[src/rtl/pattern_scan_ctrl.sv]
// Frame scanner: serializes bytes MSB first into a 4-bit history window and
// counts (overlapping) occurrences of a latched 4-bit pattern per frame.
//
// state   | meaning
// --------+-----------------------------------------------------------
// S_IDLE  | waiting for start; last frame's count/overflow held
// S_LOAD  | byte_ready high, waiting for the next byte of the frame
// S_SHIFT | consuming one bit per cycle, bit index 7 down to 0
// S_DONE  | frame finished; done pulses on the following cycle
module pattern_scan_ctrl #(
   parameter int CNT_W = 8
) (
   input  logic             clk,
   input  logic             reset,
   input  logic             start,
   input  logic [3:0]       pattern,
   input  logic [7:0]       frame_len,
   input  logic [7:0]       byte_data,
   input  logic             byte_valid,
   output logic             byte_ready,
   output logic             busy,
   output logic             done,
   output logic             match_pulse,
   output logic [CNT_W-1:0] match_count,
   output logic             overflow
);

   typedef enum logic [1:0] {S_IDLE, S_LOAD, S_SHIFT, S_DONE} state_t;

   localparam logic [CNT_W-1:0] CNT_MAX = '1;
   localparam logic [CNT_W-1:0] CNT_ONE = CNT_W'(1);

   state_t           state_q, state_d;
   logic [3:0]       pat_q, pat_d;
   logic [7:0]       len_q, len_d;
   logic [7:0]       shreg_q, shreg_d;
   logic [2:0]       bit_idx_q, bit_idx_d;
   logic [3:0]       hist_q, hist_d;
   logic [2:0]       fill_q, fill_d;
   logic             pulse_q, pulse_d;
   logic [CNT_W-1:0] cnt_q, cnt_d;
   logic             ovf_q, ovf_d;
   logic             done_q, done_d;

   logic             bit_in;
   logic [3:0]       window;
   logic             is_match;

   assign bit_in   = shreg_q[bit_idx_q];
   assign window   = {hist_q[2:0], bit_in};
   // fill_q counts bits already in the history, so a full window needs 3 before this bit
   assign is_match = (state_q == S_SHIFT) && (fill_q >= 3'd3) && (window == pat_q);

   always_comb begin
      state_d   = state_q;
      pat_d     = pat_q;
      len_d     = len_q;
      shreg_d   = shreg_q;
      bit_idx_d = bit_idx_q;
      hist_d    = hist_q;
      fill_d    = fill_q;
      cnt_d     = cnt_q;
      ovf_d     = ovf_q;
      pulse_d   = 1'b0;
      done_d    = (state_q == S_DONE);

      unique case (state_q)
         S_IDLE: begin
            if (start) begin
               pat_d   = pattern;
               len_d   = frame_len;
               cnt_d   = '0;
               ovf_d   = 1'b0;
               hist_d  = 4'd0;
               fill_d  = 3'd0;
               state_d = (frame_len == 8'd0) ? S_DONE : S_LOAD;
            end
         end
         S_LOAD: begin
            if (byte_valid) begin
               shreg_d   = byte_data;
               bit_idx_d = 3'd7;
               state_d   = S_SHIFT;
            end
         end
         S_SHIFT: begin
            hist_d    = window;
            bit_idx_d = bit_idx_q - 3'd1;
            if (fill_q != 3'd4) fill_d = fill_q + 3'd1;
            if (is_match) begin
               pulse_d = 1'b1;
               if (cnt_q == CNT_MAX) ovf_d = 1'b1;
               else                  cnt_d = cnt_q + CNT_ONE;
            end
            if (bit_idx_q == 3'd0) begin
               len_d   = len_q - 8'd1;
               state_d = (len_q == 8'd1) ? S_DONE : S_LOAD;
            end
         end
         S_DONE: state_d = S_IDLE;
         default: state_d = S_IDLE;
      endcase
   end

   always_ff @(posedge clk or negedge reset) begin
      if (!reset) begin
         state_q   <= S_IDLE;
         pat_q     <= 4'd0;
         len_q     <= 8'd0;
         shreg_q   <= 8'd0;
         bit_idx_q <= 3'd0;
         hist_q    <= 4'd0;
         fill_q    <= 3'd0;
         pulse_q   <= 1'b0;
         cnt_q     <= '0;
         ovf_q     <= 1'b0;
         done_q    <= 1'b0;
      end else begin
         state_q   <= state_d;
         pat_q     <= pat_d;
         len_q     <= len_d;
         shreg_q   <= shreg_d;
         bit_idx_q <= bit_idx_d;
         hist_q    <= hist_d;
         fill_q    <= fill_d;
         pulse_q   <= pulse_d;
         cnt_q     <= cnt_d;
         ovf_q     <= ovf_d;
         done_q    <= done_d;
      end
   end

   assign byte_ready  = (state_q == S_LOAD);
   assign busy        = (state_q != S_IDLE);
   assign done        = done_q;
   assign match_pulse = pulse_q;
   assign match_count = cnt_q;
   assign overflow    = ovf_q;

endmodule
[config.mk]
export PLATFORM = ihp-sg13g2
export DESIGN_NAME = pattern_scan_ctrl
export DESIGN_NICKNAME = d
export VERILOG_FILES = /design/src/rtl/pattern_scan_ctrl.sv
export SDC_FILE = /design/constraint.sdc
export NUM_CORES = 1
export LEC_CHECK = 0
export ABC_AREA = 0
export ABC_CLOCK_PERIOD_IN_PS = 3600
export BUFFER_PORTS_ARGS = -buffer_cell sg13g2_buf_2
export CAP_MARGIN = 20
export CORE_ASPECT_RATIO = 0.6
export CORE_UTILIZATION = 57
export CTS_BUF_LIST = sg13g2_buf_4
export DETAILED_ROUTE_END_ITERATION = 8
export PLACE_DENSITY = 0.82
export SKIP_CTS_REPAIR_TIMING = 1
export SYNTH_ARGS = -nofsm -noshare
export SYNTH_HDL_FRONTEND = slang
export SYNTH_SLANG_ARGS = --single-unit
[constraint.sdc]
create_clock -name clk -period 3.6 [get_ports clk]
set_input_delay 0.72 -clock clk [delete_from_list [all_inputs] [get_ports clk]]
set_output_delay 0.72 -clock clk [all_outputs]
set_load 0.02 [all_outputs]
==> results.md, run 1 <==
- The run finished with clean final reports.
- The setup violation total in the final timing report is 0.
- The longest clock path from root to sink contains 2 buffers.
- Along the worst hold path, the cell count comes to 1.
- The via count of the first global-routing pass is ~1.9k.
- The total power of the final layout is 1.63 mW.
- The highest attainable clock frequency is 599 MHz.
- The minimum period implied by the final worst setup slack is between 1.5 and 2 ns.
- The site row count is 16.
- The initial antenna violation count came to 0.
- The number of sinks handled by clock tree synthesis is 42.
- The required arrival time at the worst endpoint is 3.71 ns.
- Data on the critical path arrives at its endpoint at 1.78 ns.
- The launch point of the worst reg-to-reg path is state_q[1].
- The first global-routing pass estimated about 12 mm of wire.
- Among all flip-flop cells after synthesis, the most frequent one is sg13g2_dfrbpq_1.
- The antenna violation net count after detailed routing is 0.
- The I/O pin count is 37.
- For the worst-skew pair, the clock arrives at the later sink with an insertion delay of around 0.23 ns.
- Of all nets on the critical path, the largest fanout is 8.
- The area growth from synthesis to layout is 12.4%.
- The number of design rule violations left after detail routing is 0.
- For this run, the total global-route usage over all layers was measured as 0.0743.
- The final route contains 1,786 vias.
- The root buffer cell chosen for the clock tree is sg13g2_buf_4.
- The number of cells on the worst reg-to-reg path is 8.
- The final layout contains routed wiring with a total length of 6.94 mm.
- In the final layout, flip-flops and latches occupy 2060 µm².
- The core box area is 6440 µm².
- Entering global routing, the biggest net connects 9 pins.
- Dividing the final minimum period by the clock period gives 0.464.
- The number of filler instances in the final layout is 320.
- The detailed-placement wirelength estimate is 5.27 mm.
- In this run the register-to-register setup slack is 1.93 ns.
- The final sum of negative setup slack is 0 ns.
- The chip width is 142 µm.
- CTS built an H-tree with a depth of 3.
- The count of maximum capacitance violations is 0.
- After detailed routing, the average wire length per cell comes to 24.4 µm.
- The final hold violation count is 0.
- The classification of the worst-slack hold path is reg2reg.
- The startpoint of the worst hold path is fill_q[2].
- The worst hold path terminates at fill_q[2].
- Summed over all layers, the global routing overflow is 0.
- For this run, the share of the core covered by cells in the final layout is 0.686.
- After clock tree synthesis, the clock-pin slew on the worst setup and hold paths is 0.04 ns.
- For this run, the number of Yosys warnings is 1.
- In this run the tightest slew margin relative to its limit is 0.866.
- The diode insertion count for antenna repair is 0.
- Synthesis inferred 42 register bits.
- Synthesis handed over a netlist of 226 instances.
- The worst setup path is captured at a flip-flop.
- The net count of the finished layout is ~300.
- Counting the buffers created by CTS gives 9.
- The number of nets in the synthesized netlist is 250.
- The sequential fraction of the synthesis area is 0.523.
- The endpoint identified for the worst register-to-register timing path is match_count[2].
- Setup repair after global routing left no endpoint under its margin.
- The worst setup skew after layout is 0.00832 ns.
- The start-to-end type of the worst setup path is reg2reg.
- TritonCTS built the clock tree.
- On the final layout, the worst hold slack is ~0.32 ns.
- The static leakage is around 150 nW.
- The power density over cell area is 369 nW/µm².
- After synthesis the cells add up to 3930 µm².
- The well tap count is 0.
- At the pin with the least slew margin, the transition time is about 0.34 ns.
- Summing all multi-input logic gate instances after layout gives ~1700 µm².
- The die is approximately 99 µm tall.
- The via count normalized by instance count is 6.27.
- The max-slew violation count came to 0.
- In the final layout, the share of cells above drive strength 1 is 0.175.
- The global placer's final weighted congestion is between 0.4 and 0.5.
- The first routing iteration left 97 violations.
- The number of different library cells used by synthesis comes to 32.
- The quantity of I/O buffers inserted on ports is 36.
- The nature of the critical path startpoint is a flip-flop.
- The die covers 14,100 µm².
- The number of iterations in the first detailed-routing pass is 4.
- The initial utilization of the core area, before any placement, comes to 0.610.
- VDD sags by at most approximately 2800 µV.
- The max-fanout violation count is 0.
- A synthesized cell averages 17.4 µm².
[through the flow]
stage / setup slack [ns] / area (µm²) / std cells
2_1_floorplan: 2.25 / 3930 / 226
5_1_grt: 1.76 / 4420 / 285
3_5_place_dp: 1.96 / 4250 / 270
3_3_place_gp: 2.04 / 4250 / 270
6_report: 1.93 / 4420 / 285
4_1_cts: 1.95 / 4420 / 285
[critical path, cell delays in order, from the launching register on]
cell	delay (ns)
sg13g2_dfrbpq_1	0.24
sg13g2_buf_1	0.19
sg13g2_nor2b_1	0.24
sg13g2_buf_1	0.21
sg13g2_buf_1	0.16
sg13g2_buf_1	0.15
sg13g2_a21oi_2	0.17
sg13g2_a22oi_1	0.13
sg13g2_nand2b_1	0.06
[flip-flops by register name (all words and copies together), names as in the netlist]
register / cells
done: 1
fill_q: 3
overflow: 1
pat_q: 4
hist_q: 3
len_q: 8
bit_idx_q: 3
shreg_q: 8
state_q: 2
match_count: 8
match_pulse: 1
[report_power, final]
group          internal [mW]  total, mW  switching (mW)
sequential             0.867      0.972           0.105
clock                 0.0968      0.205           0.108
combinational          0.210      0.453           0.243
[cell families after synthesis]
kind of cell	synth area share
flops	0.523
xor+xnor	0.0148
simple gates	0.179
buf+inv	0.0517
compound gates	0.147
mux	0.0845
[final cells by class]
| cell class | count | share of cell area |
|---|---|---|
| Sequential cell | 42 | 0.466 |
| Clock buffer | 9 | 0.0296 |
| Inverter | 13 | 0.0172 |
| Clock inverter | 6 | 0.00739 |
| Timing Repair Buffer | 53 | 0.102 |
| Multi-Input combinational cell | 162 | 0.378 |
[per-layer routing]
layer	wire (µm)	track usage	vias to the layer above	share of wire
Metal1	-	-	942	-
Metal2	3420	0.181	812	0.49
Metal4	158	0	0	0.023
Metal3	3360	0.123	32	0.48
Metal5	0	0	-	0
[cell usage in the layout, fill, tap and decap left out, types with 4 or more instances in the layout]
| cell | Yosys | layout |
|---|---|---|
| sg13g2_a21oi_1 | 20 | 20 |
| sg13g2_a22oi_1 | 7 | 7 |
| sg13g2_buf_1 | 6 | 17 |
| sg13g2_buf_2 | 0 | 36 |
| sg13g2_buf_4 | 1 | 9 |
| sg13g2_dfrbpq_1 | 42 | 42 |
| sg13g2_inv_1 | 12 | 18 |
| sg13g2_mux2_1 | 13 | 13 |
| sg13g2_nand2_1 | 21 | 21 |
| sg13g2_nand2b_1 | 7 | 7 |
| sg13g2_nand3_1 | 7 | 7 |
| sg13g2_nor2_1 | 18 | 18 |
| sg13g2_nor3_1 | 11 | 11 |
| sg13g2_o21ai_1 | 28 | 28 |
| sg13g2_xnor2_1 | 4 | 4 |
[how the worst max path moves through the flow]
stage          cells past startpoint        endpoint       start  slack, ns
2_1_floorplan                      5        len_q[1]       start       2.25
3_3_place_gp                       6        len_q[5]       start       2.04
3_5_place_dp                       8  match_count[2]  state_q[1]       1.96
4_1_cts                            8  match_count[2]  state_q[1]       1.95
5_1_grt                            8  match_count[2]  state_q[1]       1.76
6_report                           8  match_count[2]  state_q[1]       1.93
[synth_stat cells (2+ instances only)]
cell / instances / area (µm²)
sg13g2_nand2b_1: 7 / 63.5
sg13g2_nand2_1: 21 / 152
sg13g2_o21ai_1: 28 / 254
sg13g2_a22oi_1: 7 / 75.9
sg13g2_buf_1: 6 / 43.5
sg13g2_and2_1: 3 / 27.2
sg13g2_nor3_1: 11 / 99.8
sg13g2_inv_1: 12 / 65.3
sg13g2_nand4_1: 2 / 21.8
sg13g2_a21o_1: 3 / 38.1
sg13g2_and3_1: 2 / 25.4
sg13g2_nor2_1: 18 / 131
sg13g2_nor2b_1: 3 / 27.2
sg13g2_xnor2_1: 4 / 58.1
sg13g2_dfrbpq_1: 42 / 2060
sg13g2_a21oi_1: 20 / 181
sg13g2_nor4_1: 3 / 32.7
sg13g2_nand3_1: 7 / 63.5
sg13g2_mux2_1: 13 / 236
sg13g2_mux4_1: 2 / 76.2
Power figures use the tool's default switching activity.
==> inputs of run 2 (changes only) <==
--- a/config.mk
+++ b/config.mk
@@ -5,15 +5,15 @@
 export SDC_FILE = /design/constraint.sdc
 export NUM_CORES = 1
 export LEC_CHECK = 0
-export ABC_AREA = 0
-export ABC_CLOCK_PERIOD_IN_PS = 3600
+export ABC_AREA = 1
+export ABC_CLOCK_PERIOD_IN_PS = 1410
 export BUFFER_PORTS_ARGS = -buffer_cell sg13g2_buf_2
 export CAP_MARGIN = 20
 export CORE_ASPECT_RATIO = 0.6
-export CORE_UTILIZATION = 57
+export CORE_UTILIZATION = 52
 export CTS_BUF_LIST = sg13g2_buf_4
 export DETAILED_ROUTE_END_ITERATION = 8
-export PLACE_DENSITY = 0.82
+export PLACE_DENSITY = 0.79
 export SKIP_CTS_REPAIR_TIMING = 1
 export SYNTH_ARGS = -nofsm -noshare
 export SYNTH_HDL_FRONTEND = slang
==> constraint.sdc (replaced) <==
create_clock -name clk -period 1.41 [get_ports clk]
set_input_delay 0.282 -clock clk [delete_from_list [all_inputs] [get_ports clk]]
set_output_delay 0.282 -clock clk [all_outputs]
set_load 0.02 [all_outputs]
==> run 2 against run 1 <==
Register-to-register slack lost 1.8 ns. Clock power grew to 2.5 times the previous value. Combinational power grew to 3.0 times the previous value. Area after synthesis rose by 2.4%. Via count is 7.7% higher. Sequential share of layout area is 1.8 points lower. Worst hold slack worse by 0.10 ns. Cell count up 16%. Global-route usage is 0.77 points lower. Critical path type unchanged. Largest cell class unchanged. Largest power group unchanged.
==> results.md, run 2 <==
- The highest attainable clock frequency is 780 MHz.
- In this run the remaining antenna-violating nets after routing total 0.
- Using the TritonRoute via totals, the vias-per-cell ratio works out to between 5 and 6.
- The signal on the critical path passes through inv_2, nor2_2, buf_1, buf_1, nand2_2, nand2_2, buf_1, nand3_1, nand2_1.
- The via count of the first global-routing pass is 2,035.
- The number of filler instances in the final layout is 381.
- The region available for standard cell placement spans 7280 µm².
- For this run, the total global-route usage over all layers was measured as 0.0666.
- After synthesis, the cell types taking the most area are sg13g2_dfrbpq_1, sg13g2_nand2_1, sg13g2_o21ai_1.
- The detailed router placed 1,923 vias in this run.
- The mapped netlist covers 4030 µm².
- By count the netlist is led by sg13g2_nand2_1, sg13g2_dfrbpq_1, sg13g2_inv_1, sg13g2_o21ai_1, sg13g2_nand3_1.
- Before antenna repair, the detailed router went through 4 iterations.
- Relative to the synthesized area, the layout overhead comes to 14.1%.
- Of the total synthesized cell area, the portion taken by AND, OR, NAND and NOR gates is 0.278.
- The library cell contributing the largest single delay on the critical path is sg13g2_dfrbpq_1.
- The site row count is 17.
- CTS saw 42 sinks.
- For this design the ratio of total power to cell area is 935 nW/µm².
- Averaged over all synthesized cells, the footprint is 15.0 µm².
- In this run, the number of DRC markers left after iteration 0 of detailed routing was between 90 and 100.
- The setup violation total in the final timing report is 0.
- The worst hold path belongs to the class in2reg.
- The clock passes through at most 2 buffers.
- The largest single stage delay on the critical path is 0.21 ns.
- The nature of the critical path startpoint is a flip-flop.
- The library cell used most frequently in the layout, excluding fill and tap cells, is sg13g2_nand2_1.
- For this configuration, the core starts out at a cell density of 0.553.
- The total power of the final layout is 4.30 mW.
- The max-slew violation count came to 0.
- Summed over all nets, the half-perimeter wirelength after detailed placement is 5.57 mm.
- At the end of the flow, the number of nets in the layout was 350.
- Measured along the x axis, the die boundary spans about 150 µm.
- The total routed wirelength is 7.11 mm.
- The tightest slew margin relative to the limit is 0.906.
- In this run the count of I/O pins placed on the die edge is 37.
- Leaving out fill and tap cells, the most frequent cells in the layout are sg13g2_nand2_1, sg13g2_dfrbpq_1, sg13g2_inv_1, sg13g2_buf_2, sg13g2_o21ai_1.
- After detailed routing, the Metal4 layer carries approximately 140 µm of wire.
- The fraction of the cycle the final worst path needs is 0.909.
- STA classifies the critical path endpoint as a flip-flop.
- The synthesized netlist net count is around 290.
- The depth of the CTS H-tree is 3.
- The pin count of the biggest net entering global routing is 9.
- The area enclosed by the die boundary is between 15,000 and 20,000 µm².
- The footprint of the flip-flops and latches is about 2000 µm².
- The final core utilization is 0.631.
- The run finished with clean final reports.
- The slew at the pin closest to its max-slew limit is approximately 0.24 ns.
- For this run the aggregate overflow at the end of global routing stands at 0.
- The portion of synthesized area spent on multiplexers is 0.0405.
- Counting distinct cell types in the post-synthesis netlist gives 26.
- The number of instances in the synthesized netlist is 268.
- The fraction of layout instances using a drive strength above 1 is 0.203.
- Timing analysis after detailed placement gives a worst setup slack of 0.160 ns.
- The later-pin clock latency in the skew report is 0.23 ns.
- The floorplan die height is 103 µm.
- The wire length on Metal2 is 3.33 mm.
- The number of design rule violations left after detail routing is 0.
- The most numerous cell type found on the critical path is sg13g2_buf_1.
- The initial antenna violation count is 0.
- For this run, the number of Yosys warnings is 1.
- The max-fanout violation count is 0.
- The global placer's final weighted congestion is 0.480.
- The dominant synthesized flop cell is sg13g2_dfrbpq_1.
- The minimum period implied by the final worst setup slack is 1.28 ns.
- For this design the static power due to leakage is 190 nW.
- On the final layout, the worst clock skew is 0.00549 ns.
- The biggest area consumer among synthesized cells is sg13g2_dfrbpq_1.
- In this run the tool buffered the top-level ports with 36 buffer cells.
- The clock edge transition at the registers on the reported setup and hold paths is ~0.050 ns.
- The number of storage elements in the synthesis netlist is 42.
- The start-to-end type of the worst setup path is reg2reg.
- The area fraction of the dominant cell type after synthesis is 0.511.
- The least setup slack across all paths after layout is 0.128 ns.
- In this run the worst path has a maximum fanout of 8.
- The final hold violation count was 0.
- After routing, the total negative slack on setup checks comes to 0 ns.
- TritonCTS built the clock tree.
- The top metal layer carrying routed signals is Metal4.
- The well tap count is 0.
- The repair_antennas step left the layout with diodes totalling 0.
- Max-cap violations in this run came to 0.
- The worst-case IR drop observed on VDD is 9870 µV.
- The multi-input gate area in the final layout is ~1700 µm².
- At the worst endpoint, the required time is 1.52 ns.
- The complex-gate fraction of the synthesized area is 0.0968.
- The TritonCTS buffer count is 9.
- The most instantiated library cell after synthesis is sg13g2_nand2_1.
- Of the synthesized area, sequential elements account for 0.511.
- In the detailed route, the total length drawn on Metal3 is 3.64 mm.
- Of the total synthesized cell area, the portion taken by XOR and XNOR cells is 0.0144.
- The combinational family with the most area after synthesis is simple AND/OR/NAND/NOR gates.
- Setup repair after global routing left no endpoint under its margin.
- The first global-routing pass estimated 11.5 mm of wire.
- Data arrives at the worst endpoint at 1.39 ns.
- In this run the clock root is driven by a sg13g2_buf_4.
- The average routed wire per standard cell is 21.6 µm.
==> run 2: cell count changes after synthesis, sizes merged, moves of 3 or more <==
cell	delta
a21oi	-12
a22oi	-4
and2	-3
buf	-5
inv	+23
mux2	-5
nand2	+37
nand2b	-4
nand3	+15
nor2	+6
nor2b	+5
nor3	-3
xnor2	-3
xor2	+3
==> run 2: power breakdown <==
| group | internal (mW) | switching, mW |
|---|---|---|
| clock network | 0.247 | 0.268 |
| logic | 0.524 | 0.854 |
| registers | 2.21 | 0.194 |
| total | 2.98 | 1.32 |
==> run 2: critical path: cells and delay by family, from the launching register on <==
family,cells,cell delay (ns)
buf+inv,4,0.49
flops,1,0.21
simple gates,5,0.46
==> run 2: stage by stage <==
step / area, µm² / hold WS (ns) / cells
after floorplan: 4030 / 0.266 / 268
after global placement: 4430 / 0.290 / 315
after detailed placement: 4430 / 0.283 / 315
after CTS: 4600 / 0.207 / 330
after global routing: 4600 / 0.211 / 330
final: 4600 / 0.218 / 330
==> run 2: metal layers <==
metal / up-vias / GRT usage
Metal1: 1034 / -
Metal2: 859 / 0.147
Metal3: 30 / 0.121
Metal4: 0 / 0.000299
Metal5: - / 0
==> run 2: logic make-up (layout without fill, tap and decap cells) <==
| kind of cell | after synthesis | count (layout) |
|---|---|---|
| compound gates | 41 | 41 |
| xor+xnor | 4 | 4 |
| buf+inv | 40 | 102 |
| flops | 42 | 42 |
| mux | 9 | 9 |
| simple gates | 132 | 132 |
==> run 2: worst paths after layout <==
path	slack, ns	to	from	cells after the start
setup / recovery	0.13	match_count[5]	state_q[1]	9
hold / removal	0.22	pat_q[0]	pattern[0]	3
setup reg to reg	0.13	match_count[5]	state_q[1]	9
hold reg to reg	0.30	hist_q[2]	hist_q[2]	2
max in group asynchronous	0.69	shreg_q[3]	reset	3
min in group asynchronous	0.31	match_count[6]	reset	1
==> run 2: layout make-up <==
cell class,count,area share
multi-input cells,186,0.377
repair buffers,51,0.0951
inverters,36,0.0446
flip-flops and latches,42,0.448
clock inverters,6,0.00711
clock buffers,9,0.0284
==> inputs of run 3 (changes only) <==
--- a/config.mk
+++ b/config.mk
@@ -10,10 +10,10 @@
 export BUFFER_PORTS_ARGS = -buffer_cell sg13g2_buf_2
 export CAP_MARGIN = 20
 export CORE_ASPECT_RATIO = 0.6
-export CORE_UTILIZATION = 52
+export CORE_UTILIZATION = 50
 export CTS_BUF_LIST = sg13g2_buf_4
 export DETAILED_ROUTE_END_ITERATION = 8
-export PLACE_DENSITY = 0.79
+export PLACE_DENSITY = 0.76
 export SKIP_CTS_REPAIR_TIMING = 1
 export SYNTH_ARGS = -nofsm -noshare
 export SYNTH_HDL_FRONTEND = slang
==> run 3 against run 2 <==
Sequential share of layout area down 0.68 points. Largest cell class unchanged. Via count grew 0.68%. Count of clock-buffer cells in the layout did not move. Cell count up 2.7%. Critical endpoint is now fill_q[0]. Global-route usage hardly changed. Register-to-register slack gained 0.02 ns. Critical path type unchanged. Clock power grew 2%.
==> results.md, run 3 (same netlist as run 2, synthesis figures left out) <==
- The final sum of negative setup slack is 0 ns.
- STA classifies the critical path startpoint as a flip-flop.
- Buffers inserted during clock tree synthesis total 9.
- Global routing finished with a remaining overflow of 0.
- The tightest slew margin relative to the limit is 0.900.
- The multi-input gate area in the final layout is around 1700 µm².
- Entering global routing, the biggest net connects 9 pins.
- The static leakage is roughly 220 nW.
- At the later pin of the worst-skew pair, clock insertion delay measures 0.23 ns.
- The first detailed-routing pass took 4 iterations.
- The overall routing resource usage is 0.0666.
- The clock tree from TritonCTS is built.
- The non-filler instance count after layout is 339.
- For the worst flop-to-flop path, the logic depth is 9.
- The die is 151 µm wide.
- The detailed-placement wirelength estimate is 5.54 mm.
- The Metal3 track demand over resource is 0.122.
- For the pin with the worst max-slew slack, the measured transition is 0.251 ns.
- The max-fanout violation count is 0.
- In this run, placement finished with an instance count of 317.
- Measured on the finished design, the core utilization comes to 0.595.
- Dividing the final minimum period by the clock period gives 0.893.
- For this block, the routed nets add up to 7.18 mm of wire.
- At the worst endpoint, the required time is 1.52 ns.
- The sequential cells in the finished layout cover a total of 2060 µm².
- The delay of the slowest cell on the worst path is 0.21 ns.
- The initial antenna violation count was 0.
- The root buffer cell chosen for the clock tree is sg13g2_buf_4.
- For this run, global-route usage on Metal4 was measured as 0.
- The floorplan step set the die height to 105 µm.
- The average routed wire per standard cell is 21.2 µm.
- CTS saw 42 sinks.
- The global-route track usage on Metal2 is 0.146.
- The area enclosed by the die boundary is 15,800 µm².
- The quantity of I/O buffers inserted on ports is 36.
- The run finished with clean final reports.
- The effective utilization at floorplan is 0.514.
- The instance count along the most critical hold path is 3.
- The critical-path maximum fanout is 6.
- Timing would allow up to 794 MHz.
- For this run, design rule violations remaining after detail routing come to 0.
- The library cell contributing the largest single delay on the critical path is sg13g2_dfrbpq_1.
- The critical path's most frequent cell is sg13g2_buf_1.
- For this block, the initial DRC count from the detailed router was 72.
- The count of maximum capacitance violations is 0.
- The arrival time at the worst endpoint is between 1 and 1.5 ns.
- The leading cell type in the layout, fill and taps excluded is sg13g2_nand2_1.
- The well tap count is 0.
- The site row count is 18.
- Setup repair after global routing left no endpoint under its margin.
- The net count of the finished layout is 359.
- Counting the fill cells in the layout gives approximately 440.
- The kind of cell with the highest combined delay along the critical path is buffers and inverters.
- The depth of the CTS H-tree is 3.
- Setup violations remaining at the end of the flow were counted as 0.
- The final hold violation count is 0.
- The diode insertion count for antenna repair is 0.
- The power density over cell area is 926 nW/µm².
- The via count normalized by instance count is 5.71.
- The global-route wire length before repair is 11.6 mm.
- The minimum period implied by the final worst setup slack is between 1 and 1.5 ns.
- The clock passes through at most 2 buffers.
- After global routing, the most crowded layer is Metal2.
- The clock edge transition at the registers on the reported setup and hold paths is 0.05 ns.
- The core box area is 7840 µm².
- The worst-case IR drop observed on VDD is 16,100 µV.
- The buffering stage count on the worst path with inverters included is 4.
- Final hold analysis gives a worst-case slack of approximately 0.21 ns.
- The max-slew violation count came to 0.
- The vias after detailed routing is ~1.9k.
- The classification of the worst-slack hold path is in2reg.
- 37 I/O pins were placed.
- At the end of routability-driven placement, the weighted congestion stood at 0.476.
- The critical path is of the reg2reg type.
- The via count of the first global-routing pass is 2,018.
- The fraction of layout instances using a drive strength above 1 is 0.204.
- In this run the remaining antenna-violating nets after routing total 0.
- The worst setup skew after layout is 0.00588 ns.
- The depth of the critical timing path with buffers and inverters included is 9.
- Walking the worst path, the cells encountered are inv_2, nor2_2, buf_1, buf_1, buf_1, o21ai_1, nand2_1, nand3_1, o21ai_1.
- The capturing element type of the critical path is a flip-flop.
- The area growth from synthesis to final layout is 15.9%.
- In the layout the commonest cells are sg13g2_nand2_1, sg13g2_dfrbpq_1, sg13g2_buf_2.
run 3: per-layer routing:
layer   wire length [µm]  part of all wire
Metal5                 0                 0
Metal4               147             0.020
Metal3              3640              0.51
Metal2              3390              0.47
run 3: where the power goes:
group,internal [mW],total (mW),switching (mW)
sequential,2.21,2.40,0.188
clock,0.247,0.524,0.276
combinational,0.555,1.40,0.841
total,3.01,4.32,1.31
run 3: worst register-to-register path, stage by stage (launching register included):
cell and delay [ns]:
sg13g2_dfrbpq_1 0.21, sg13g2_inv_2 0.06, sg13g2_nor2_2 0.11, sg13g2_buf_1 0.14
sg13g2_buf_1 0.17, sg13g2_buf_1 0.14, sg13g2_o21ai_1 0.07, sg13g2_nand2_1 0.10
sg13g2_nand3_1 0.09, sg13g2_o21ai_1 0.05
run 3: metrics by stage:
step,worst slack [ns],total power [mW],cell area (µm²)
3_5_place_dp,0.162,3.78,4450
6_report,0.150,4.32,4670
3_3_place_gp,0.197,3.75,4450
5_1_grt,0.00710,4.60,4670
4_1_cts,0.147,4.31,4610
2_1_floorplan,0.310,3.38,4030
run 3: layout make-up:
type / instances / share of cell area
Inverter: 36 / 0.0439
Multi-Input combinational cell: 186 / 0.372
Clock buffer: 9 / 0.0280
Timing Repair Buffer: 60 / 0.108
Sequential cell: 42 / 0.441
Clock inverter: 6 / 0.00700
run 3: path summary, 6_finish.rpt:
check | startpoint | end | slack (ns)
max | state_q[1] | fill_q[0] | 0.15
min | pattern[0] | pat_q[0] | 0.21
max reg2reg | state_q[1] | fill_q[0] | 0.15
min reg2reg | len_q[7] | len_q[7] | 0.29
max in group asynchronous | reset | pat_q[2] | 0.78
min in group asynchronous | reset | len_q[5] | 0.29
